`src/rtl/uart_pkg.sv`:
```
// uart_pkg: shared frame/FIFO defaults, oversampling constants and FSM state types
// for the UART core and its FIFOs.
package uart_pkg;
   localparam int DBIT_DEF    = 8;
   localparam int SB_TICK_DEF = 16;
   localparam int FIFO_W_DEF  = 2;
   localparam int OS_TICK     = 16;
   localparam int MID_TICK    = 7;
   typedef enum logic [1:0] {TX_IDLE, TX_START, TX_DATA, TX_STOP} tx_state_e;
   typedef enum logic [1:0] {RX_IDLE, RX_START, RX_DATA, RX_STOP} rx_state_e;
endpackage

```
`src/rtl/uart_fifo.sv`:
```
// uart_fifo: circular-buffer FIFO with registered full/empty flags and
// fall-through read data taken straight from the head slot.
module uart_fifo
   import uart_pkg::*;
#(
   parameter int DW = 8,
   parameter int AW = FIFO_W_DEF
) (
   input  logic          clk_i,
   input  logic          reset_i,
   input  logic          rd_i,
   input  logic          wr_i,
   input  logic [DW-1:0] w_data_i,
   output logic          empty_o,
   output logic          full_o,
   output logic [DW-1:0] r_data_o
);
   logic [DW-1:0] mem_q [2**AW];
   logic [AW-1:0] wp_q, wp_d, rp_q, rp_d;
   logic          full_q, full_d, empty_q, empty_d, wr_en, rd_en;
   // A write into a full FIFO is only taken when a read frees the head slot in the same cycle.
   always_comb begin
      rd_en   = rd_i & ~empty_q;
      wr_en   = wr_i & (~full_q | rd_en);
      wp_d    = wr_en ? wp_q + AW'(1) : wp_q;
      rp_d    = rd_en ? rp_q + AW'(1) : rp_q;
      empty_d = (rd_en & ~wr_en) ? (rp_d == wp_q) : (wr_en & ~rd_en) ? 1'b0 : empty_q;
      full_d  = (wr_en & ~rd_en) ? (wp_d == rp_q) : (rd_en & ~wr_en) ? 1'b0 : full_q;
   end
   always_ff @(posedge clk_i) begin
      if (reset_i) begin
         wp_q    <= '0;
         rp_q    <= '0;
         full_q  <= 1'b0;
         empty_q <= 1'b1;
      end else begin
         wp_q    <= wp_d;
         rp_q    <= rp_d;
         full_q  <= full_d;
         empty_q <= empty_d;
      end
   end
   always_ff @(posedge clk_i) begin
      if (wr_en & ~reset_i) mem_q[wp_q] <= w_data_i;
   end
   assign empty_o  = empty_q;
   assign full_o   = full_q;
   assign r_data_o = mem_q[rp_q];
endmodule

```
`src/rtl/uart_core.sv`:
```
// uart_core: full-duplex 8N1 UART, shared 16x baud generator, 4-deep TX/RX FIFOs.
// Define UART_LOOPBACK_EN to feed the RX engine from the internal tx line instead of rx_i.
module uart_core
   import uart_pkg::*;
#(
   parameter int DBIT    = DBIT_DEF,
   parameter int SB_TICK = SB_TICK_DEF,
   parameter int FIFO_W  = FIFO_W_DEF
) (
   input  logic        clk_i,
   input  logic        reset_i,
   input  logic        rd_uart_i,
   input  logic        wr_uart_i,
   input  logic        rx_i,
   input  logic [7:0]  w_data_i,
   input  logic [10:0] dvsr_i,
   output logic        tx_full_o,
   output logic        rx_empty_o,
   output logic        tx_o,
   output logic [7:0]  r_data_o
);
   localparam int SW = $clog2(SB_TICK > OS_TICK ? SB_TICK : OS_TICK);
   localparam int NW = $clog2(DBIT);
   logic [10:0]   cnt_q, cnt_d;
   logic          s_tick, rx_in, tx_done_tick, rx_done_tick;
   logic          txf_empty, rxf_empty, unused_rxf_full;
   logic [7:0]    txf_data;
   tx_state_e     tx_st_q, tx_st_d;
   rx_state_e     rx_st_q, rx_st_d;
   logic [SW-1:0] tx_s_q, tx_s_d, rx_s_q, rx_s_d;
   logic [NW-1:0] tx_n_q, tx_n_d, rx_n_q, rx_n_d;
   logic [7:0]    tx_b_q, tx_b_d, rx_b_q, rx_b_d;
   logic          tx_q, tx_d;
   assign cnt_d  = (cnt_q == dvsr_i) ? '0 : cnt_q + 11'd1;
   assign s_tick = cnt_q == 11'd1;
`ifdef UART_LOOPBACK_EN
   logic unused_rx;
   assign unused_rx = rx_i;
   assign rx_in     = tx_q;
`else
   logic [1:0] sync_q;
   always_ff @(posedge clk_i) sync_q <= reset_i ? 2'b11 : {sync_q[0], rx_i};
   assign rx_in = sync_q[1];
`endif
   uart_fifo #(.DW(8), .AW(FIFO_W)) u_txf (
      .clk_i, .reset_i, .rd_i(tx_done_tick), .wr_i(wr_uart_i), .w_data_i,
      .empty_o(txf_empty), .full_o(tx_full_o), .r_data_o(txf_data)
   );
   uart_fifo #(.DW(8), .AW(FIFO_W)) u_rxf (
      .clk_i, .reset_i, .rd_i(rd_uart_i), .wr_i(rx_done_tick), .w_data_i(rx_b_q),
      .empty_o(rxf_empty), .full_o(unused_rxf_full), .r_data_o
   );
   // The head byte stays in the TX FIFO until its stop bit completes.
   always_comb begin
      tx_st_d      = tx_st_q;
      tx_s_d       = tx_s_q;
      tx_n_d       = tx_n_q;
      tx_b_d       = tx_b_q;
      tx_done_tick = 1'b0;
      unique case (tx_st_q)
         TX_IDLE: if (~txf_empty) begin
            tx_st_d = TX_START;
            tx_s_d  = '0;
            tx_b_d  = txf_data;
         end
         TX_START: if (s_tick) begin
            if (tx_s_q == SW'(OS_TICK - 1)) begin
               tx_st_d = TX_DATA;
               tx_s_d  = '0;
               tx_n_d  = '0;
            end else tx_s_d = tx_s_q + SW'(1);
         end
         TX_DATA: if (s_tick) begin
            if (tx_s_q == SW'(OS_TICK - 1)) begin
               tx_s_d = '0;
               tx_b_d = tx_b_q >> 1;
               if (tx_n_q == NW'(DBIT - 1)) tx_st_d = TX_STOP;
               else tx_n_d = tx_n_q + NW'(1);
            end else tx_s_d = tx_s_q + SW'(1);
         end
         TX_STOP: if (s_tick) begin
            if (tx_s_q == SW'(SB_TICK - 1)) begin
               tx_st_d      = TX_IDLE;
               tx_done_tick = 1'b1;
            end else tx_s_d = tx_s_q + SW'(1);
         end
      endcase
      tx_d = (tx_st_d == TX_START) ? 1'b0 : (tx_st_d == TX_DATA) ? tx_b_d[0] : 1'b1;
   end
   always_comb begin
      rx_st_d      = rx_st_q;
      rx_s_d       = rx_s_q;
      rx_n_d       = rx_n_q;
      rx_b_d       = rx_b_q;
      rx_done_tick = 1'b0;
      unique case (rx_st_q)
         RX_IDLE: if (~rx_in) begin
            rx_st_d = RX_START;
            rx_s_d  = '0;
         end
         RX_START: if (s_tick) begin
            if (rx_s_q == SW'(MID_TICK)) begin
               rx_st_d = rx_in ? RX_IDLE : RX_DATA;
               rx_s_d  = '0;
               rx_n_d  = '0;
            end else rx_s_d = rx_s_q + SW'(1);
         end
         RX_DATA: if (s_tick) begin
            if (rx_s_q == SW'(OS_TICK - 1)) begin
               rx_s_d = '0;
               rx_b_d = {rx_in, rx_b_q[7:1]};
               if (rx_n_q == NW'(DBIT - 1)) rx_st_d = RX_STOP;
               else rx_n_d = rx_n_q + NW'(1);
            end else rx_s_d = rx_s_q + SW'(1);
         end
         RX_STOP: if (s_tick) begin
            if (rx_s_q == SW'(SB_TICK - 1)) begin
               rx_st_d      = RX_IDLE;
               rx_done_tick = 1'b1;
            end else rx_s_d = rx_s_q + SW'(1);
         end
      endcase
   end
   always_ff @(posedge clk_i) begin
      if (reset_i) begin
         cnt_q   <= '0;
         tx_st_q <= TX_IDLE;
         tx_s_q  <= '0;
         tx_n_q  <= '0;
         tx_b_q  <= '0;
         tx_q    <= 1'b1;
         rx_st_q <= RX_IDLE;
         rx_s_q  <= '0;
         rx_n_q  <= '0;
         rx_b_q  <= '0;
      end else begin
         cnt_q   <= cnt_d;
         tx_st_q <= tx_st_d;
         tx_s_q  <= tx_s_d;
         tx_n_q  <= tx_n_d;
         tx_b_q  <= tx_b_d;
         tx_q    <= tx_d;
         rx_st_q <= rx_st_d;
         rx_s_q  <= rx_s_d;
         rx_n_q  <= rx_n_d;
         rx_b_q  <= rx_b_d;
      end
   end
   assign tx_o       = tx_q;
   assign rx_empty_o = rxf_empty;
endmodule

```
`config.mk`:
```
export PLATFORM = asap7
export DESIGN_NAME = uart_core
export DESIGN_NICKNAME = d
export VERILOG_FILES = /design/src/rtl/uart_pkg.sv /design/src/rtl/uart_fifo.sv /design/src/rtl/uart_core.sv
export SDC_FILE = /design/constraint.sdc
export NUM_CORES = 1
export LEC_CHECK = 0
export ABC_AREA = 1
export BUFFER_PORTS_ARGS = -buffer_cell BUFx2_ASAP7_75t_R
export CORE_ASPECT_RATIO = 2
export CORE_MARGIN = 1
export CORE_UTILIZATION = 56
export CORNER = BC
export DETAILED_ROUTE_END_ITERATION = 8
export PLACE_DENSITY = 0.78
export SLEW_MARGIN = 20
export SYNTH_ARGS = -nofsm -noshare
export SYNTH_HDL_FRONTEND = slang
export SYNTH_SLANG_ARGS = --single-unit
```
`constraint.sdc`:
```
# times in ps, capacitances in fF
create_clock -name clk_i -period 240 [get_ports clk_i]
set_input_delay 0 -clock clk_i [delete_from_list [all_inputs] [get_ports clk_i]]
set_output_delay 0 -clock clk_i [all_outputs]
set_load 5 [all_outputs]
```
==> results of run 1 <==
[final timing paths]
kind | from | end | slack [ps] | depth (start not counted)
setup / recovery | rx_s_q[1] | u_rxf.mem_q[3][3] | 9 | 10
hold reg to reg | sync_q[0] | sync_q[1] | 31 | 1
hold / removal | w_data_i[1] | u_txf.mem_q[2][1] | 2 | 7
setup reg to reg | rx_s_q[1] | u_rxf.mem_q[3][3] | 9 | 10
[stage by stage]
| stage | utilization [%] | area (sq um) | setup WS (ps) |
|---|---|---|---|
| after floorplan | - | 93.1 | 3.38 |
| after global placement | 60.1 | 98.7 | 12.6 |
| after detailed placement | 60.1 | 98.7 | 10.2 |
| after CTS | 66.3 | 109 | 0.389 |
| after global routing | 66.5 | 109 | 1.67 |
| final | 66.5 | 109 | 9.36 |
[registers in the layout, indices dropped and copies added, names as in the netlist, 3 cells and up]
name         count
tx_s_q           4
rx_s_q           4
rx_n_q           3
cnt_q           11
tx_b_q           8
rx_b_q           8
u_txf.mem_q     32
tx_n_q           3
u_rxf.mem_q     32
[power by group through the flow]
stage	Sequential, W	Combinational, W	Clock, W
2_1_floorplan	0.000979	0.000365	0
3_3_place_gp	0.000990	0.000391	0
3_5_place_dp	0.000992	0.000398	0
4_1_cts	0.000968	0.000421	0.000973
5_1_grt	0.000971	0.000445	0.000995
6_report	0.000967	0.000425	0.000965
[routing by layer]
layer | wire (um) | vias up | part of all wire, %
M7 | 0 | - | 0
M6 | 0 | 0 | 0
M5 | 65 | 0 | 3.8
M4 | 67 | 60 | 3.9
M3 | 1060 | 215 | 62
M2 | 515 | 3418 | 30
M1 | - | 2682 | -
[worst max-delay path: cells and delay by family (launching register included)]
| family | cells | cell delay (ps) |
|---|---|---|
| compound gates | 1 | 16 |
| simple gates | 8 | 137 |
| buf+inv | 1 | 18 |
| flops | 1 | 45 |
[cell usage after synthesis (9+ instances only)]
master and n:
NOR2x1 87, NAND2x2 9, AO21x1 117, OA211x2 13, INVx1 109, XOR2x2 12
AOI21x1 11, NAND2x1 60, DFFHQNx1 124, BUFx2 27, AND2x2 24, AND3x1 31
OAI21x1 33, OA21x2 41
[logic make-up after synthesis]
kind of cell    Yosys count  share of synthesized area [%]
xor+xnor                 18                           3.10
simple gates            239                           24.0
buf+inv                 155                           9.53
flops                   124                           38.8
compound gates          228                           24.5
[timing repair]
item	CTS	global route
gates resized for setup	0	2
hold endpoints to repair	53	0
setup endpoints to repair	0	1
setup buffers	0	4
hold buffers	56	0
[final cells by class]
type / instances / area (sq um) / share of cell area (%)
well taps: 134 / 3.91 / 3.58
multi-input cells: 485 / 48.1 / 44.1
flip-flops and latches: 124 / 36.2 / 33.1
repair buffers: 129 / 10.1 / 9.29
inverters: 111 / 4.90 / 4.49
clock inverters: 9 / 1.04 / 0.948
clock buffers: 22 / 4.91 / 4.50
==> flow_summary.ini, run 1 <==
[global_route]
grtUsageTotal_pct = 9.66
gr-usage-m2_pct = 14.9
grt-ovfl-total = 0
busiest_layer = M3
m4_usage_pct = 2.01
grt_pass1_vias = 6534
grt_max_degree = 25
m3_usage_pct = 24.9
grt_pass1_wl_um = 2820

[worst_setup_path]
path_common_cell = NOR2x1
critPathKind = reg -> reg
cp-end-kind = flip-flop
crit_fanout = 16
critPathMaxStageDelay_ps = 45
critPathLaunchType = flip-flop
required_ps = 297
slowest_stage = DFFHQNx1
critPathArrivalTime_ps = 288
worstPathCellList = NOR2x1 > AND3x1 > NAND2x2 > NOR2x1 > NAND2x1 > NOR2x2 > AND3x1 > BUFx6f > NOR2x1 > AO21x1

[synth]
yosysSeqAreaShare_pct = 38.8
yosys_warnings = 1
synth_area_leaders = DFFHQNx1 (39%), AO21x1 (11%), NOR2x1 (8.2%)
syn_nets = 788
ys_async_sr_fraction_pct = 0
synth_top_area_share_pct = 38.8
synthFlopType = DFFHQNx1
synth_top_area_cell = DFFHQNx1
ys_types = 34
synth_area_sq_um = 93.1
ys_ff_latch = 124
syn_inst = 764
synth_area_per_cell_sq_um = 0.122

[detailed_routing]
drtAntennaViolNets = 0
vias = 6375
drtPass1Iterations = 6
route.detailed.drc = 0
drtIter0Drc = 109
wl_um = 1700
viasPerCell = 6.29
route.detailed.wl_per_inst_um = 1.68

[finish]
drive_gt1_share_pct = 31.7
fillers = 870
synthToLayoutAreaGrowth_pct = 17.2
final_common_cell = DFFHQNx1
final_cell_mix = DFFHQNx1 (124), AO21x1 (117), INVx1 (109)
final_nets = 892
diodes = 0
instances_no_fill = 1014

[sta]
slew_viol_final = 0
finalCritPeriodShare_pct = 96.1
max_slew.worst_pin.slew_ps = 64.0
rsz0062_at_grt = false
fin_worst_skew_ps = 4.42
setup_viol = 0
hold_viol = 0
max_freq_mhz = 4340
whs_ps = 2.13
maxSlewHeadroom_pct = 80.0
period_needed_ps = 231
fin_setup_tns_ps = 0

[die]
die_x_um = 11.1
die_y_um = 20.2
core_area_sq_um = 164
dieArea_sq_um = 225
row_count = 67
ioPinCount = 35
start_util_pct = 56.7

[clock_tree]
cts_buffer_depth = 2
cts-root-buf = BUFx4
clk_pin_slew_ps = 11
cts_tree = done
cts_buffers = 17
htreeDepth = 4
clk_latency_ps = 63
cts.sinks = 124

[min_path]
hold_path.class = in -> reg

[pwr]
internal_power_w = 0.00174
p_leak_nw = 70.6
vdd_drop_max_mv = 7.56
combPwrFrac_pct = 18.0
power_density_nw_per_um2 = 21600
switching_share_pct = 26.3
switchingPower_w = 0.000621
seqPwrFrac_pct = 41.0
power.total_w = 0.00236
clkPwrFrac_pct = 40.9

[place]
placed_cells = 923
place_congestion = 0.538
hpwlAfterDp_um = 1280
io_buffers = 34

[flow_run]
maxCapViolCount = 0

[status]
status = completed
Power figures use the tool's default switching activity.
==> run 2, diff against run 1 <==
--- a/config.mk
+++ b/config.mk
@@ -13,7 +13,7 @@
 export CORNER = BC
 export DETAILED_ROUTE_END_ITERATION = 8
 export PLACE_DENSITY = 0.78
-export SLEW_MARGIN = 20
+export SETUP_SLACK_MARGIN = 10.0
 export SYNTH_ARGS = -nofsm -noshare
 export SYNTH_HDL_FRONTEND = slang
 export SYNTH_SLANG_ARGS = --single-unit
==> run 2 against run 1 <==
Effect of this change:
- first-iteration DRC count is 29% lower
- clock skew fell by 0.43 ps
- cell area grew 1.5%
- fmax up 2.1%
- via count increased by 0.80%
- worst hold slack got worse by 0.35 ps
- register-to-register slack better by 5 ps
- utilization grew 1.0 points
- clock-buffer cell count did not move
- die area unchanged
- power increased by 2.9%
- largest cell class unchanged
==> flow_summary.ini, run 2 (synthesized netlist as in run 1, its figures left out) <==
[sta]
fin_worst_skew_ps = 3.99
fin_setup_tns_ps = 0
period_needed_ps = 226
hold_viol = 0
whs_ps = 1.79
maxSlewHeadroom_pct = 68.5
rsz0062_at_grt = true
fin_ws_ps = 14.1
slew_viol_final = 0
setup_viol = 0
max_freq_mhz = 4430
finalCritPeriodShare_pct = 94.1
max_slew.worst_pin.slew_ps = 101

[detailed_routing]
route.detailed.wl_per_inst_um = 1.68
vias = 6426
route.detailed.drc = 0
drtAntennaViolNets = 0
wl_m3_um = 1070
drtPass1Iterations = 4
drtIter0Drc = 77
wl_m4_um = 71
wl_um = 1720
viasPerCell = 6.29
wl_m2_um = 527

[worst_setup_path]
critPathArrivalTime_ps = 278
worstPathCellList = INVx1 > NAND2x1 > NOR2x1 > NAND3x1 > NOR2x1 > NAND2x1 > NOR2x1 > XOR2x2 > XOR2x2 > OAI21x1
r2r_end = u_txf.empty_o
r2r_start = cnt_q[0]
critical_path.startpoint = cnt_q[0]
path_common_cell = NOR2x1
rrSetupSlack_ps = 14
critPathKind = reg -> reg
crit_fanout = 4
worstRegToRegCells = 10
required_ps = 292
critPathLaunchType = flip-flop
critical_path.endpoint = u_txf.empty_o
cp-end-kind = flip-flop
slowest_stage = DFFHQNx2
critPathMaxStageDelay_ps = 48

[global_route]
grt-ovfl-total = 0
grt_pass1_wl_um = 2830
grt_max_degree = 20
grtUsageTotal_pct = 9.57
grt_pass1_vias = 6656

[die]
die_y_um = 20.2
row_count = 67
dieArea_sq_um = 225
die_x_um = 11.1
core_area_sq_um = 164
ioPinCount = 35
start_util_pct = 56.7

[clock_tree]
clk_latency_ps = 63
cts-root-buf = BUFx4
clk_pin_slew_ps = 12
cts_buffer_depth = 2
htreeDepth = 4
cts_buffers = 17
cts_tree = done
cts.sinks = 124

[pwr]
seqPwrFrac_pct = 39.9
clkPwrFrac_pct = 42.5
combPwrFrac_pct = 17.6
power_density_nw_per_um2 = 21900
switching_share_pct = 26.6
internal_power_w = 0.00178
p_leak_nw = 72.6
power.total_w = 0.00243
vdd_drop_max_mv = 8.15
switchingPower_w = 0.000646

[finish]
synthToLayoutAreaGrowth_pct = 19.0
final_nets = 899
diodes = 0
final_common_cell = DFFHQNx1
fillers = 818
seq_area_sq_um = 36.2
fin_area_sq_um = 111
reg.largest.list = u_rxf.mem_q: 32 flops, u_txf.mem_q: 32 flops, cnt_q: 11 flops
drive_gt1_share_pct = 32.9
multiInputGateArea_sq_um = 48.5
final_cell_mix = DFFHQNx1 (121), AO21x1 (117), INVx1 (108)

[place]
io_buffers = 34
hpwlAfterDp_um = 1260
placed_area_sq_um = 99.0
place_congestion = 0.528
post-place-ws_ps = 9.01

[min_path]
hold_path.class = in -> reg

[status]
status = completed

[flow_run]
maxCapViolCount = 0
==> run 2: area by class of cell <==
class	count	share of cell area, %
timing repair buffer	134	9.64
sequential	124	32.7
inverter	111	4.43
clock inverter	10	1.30
tap	134	3.53
multi-input combinational	487	43.8
clock buffer	22	4.64
==> run 2: worst max-delay path, delay by kind of cell, from the launching register on <==
kind            cells  cell delay [ps]
compound gates      1                9
simple gates        6               96
xor+xnor            2               49
buf+inv             1               10
flops               1               48
==> run 2: what timing repair did <==
item,4_1_cts,5_1_grt
setup endpoints to repair,1,52
endpoints found under the hold margin,53,0
setup buffers,0,6
pin swaps,0,5
gates cloned,0,2
resized for setup,1,5
hold buffers,57,0
==> run 2: worst min-delay path by stage <==
| stage | to | startpoint | cells after the start |
|---|---|---|---|
| after floorplan | u_txf.mem_q[2][7] | w_data_i[7] | 2 |
| final | u_txf.mem_q[3][5] | w_data_i[5] | 6 |
| after global placement | sync_q[0] | rx_i | 2 |
| after CTS | u_txf.mem_q[3][5] | w_data_i[5] | 6 |
| after detailed placement | sync_q[0] | rx_i | 2 |
| after global routing | u_txf.mem_q[3][0] | w_data_i[0] | 6 |
==> run 2: routing by layer <==
metal | global-route usage [%] | up-vias | share of wire [%]
M1 | - | 2699 | -
M2 | 15.6 | 3485 | 31
M3 | 24.6 | 199 | 62
M4 | 2.26 | 43 | 4.1
M5 | 2.84 | 0 | 3.0
M6 | 0 | 0 | 0
M7 | 0 | - | 0
==> run 2: stage by stage <==
step / std cells / util [%]
after global placement: 925 / 60.4
after floorplan: 764 / -
after detailed placement: 925 / 60.4
after global routing: 1022 / 67.5
final: 1022 / 67.5
after CTS: 1014 / 66.9
==> run 2: power by group through the flow <==
| stage | Combinational (W) | Sequential (W) | Clock (W) |
|---|---|---|---|
| after floorplan | 0.000365 | 0.000979 | 0 |
| after global placement | 0.000390 | 0.000990 | 0 |
| after detailed placement | 0.000397 | 0.000992 | 0 |
| after CTS | 0.000419 | 0.000968 | 0.00104 |
| after global routing | 0.000447 | 0.000971 | 0.00106 |
| final | 0.000428 | 0.000967 | 0.00103 |
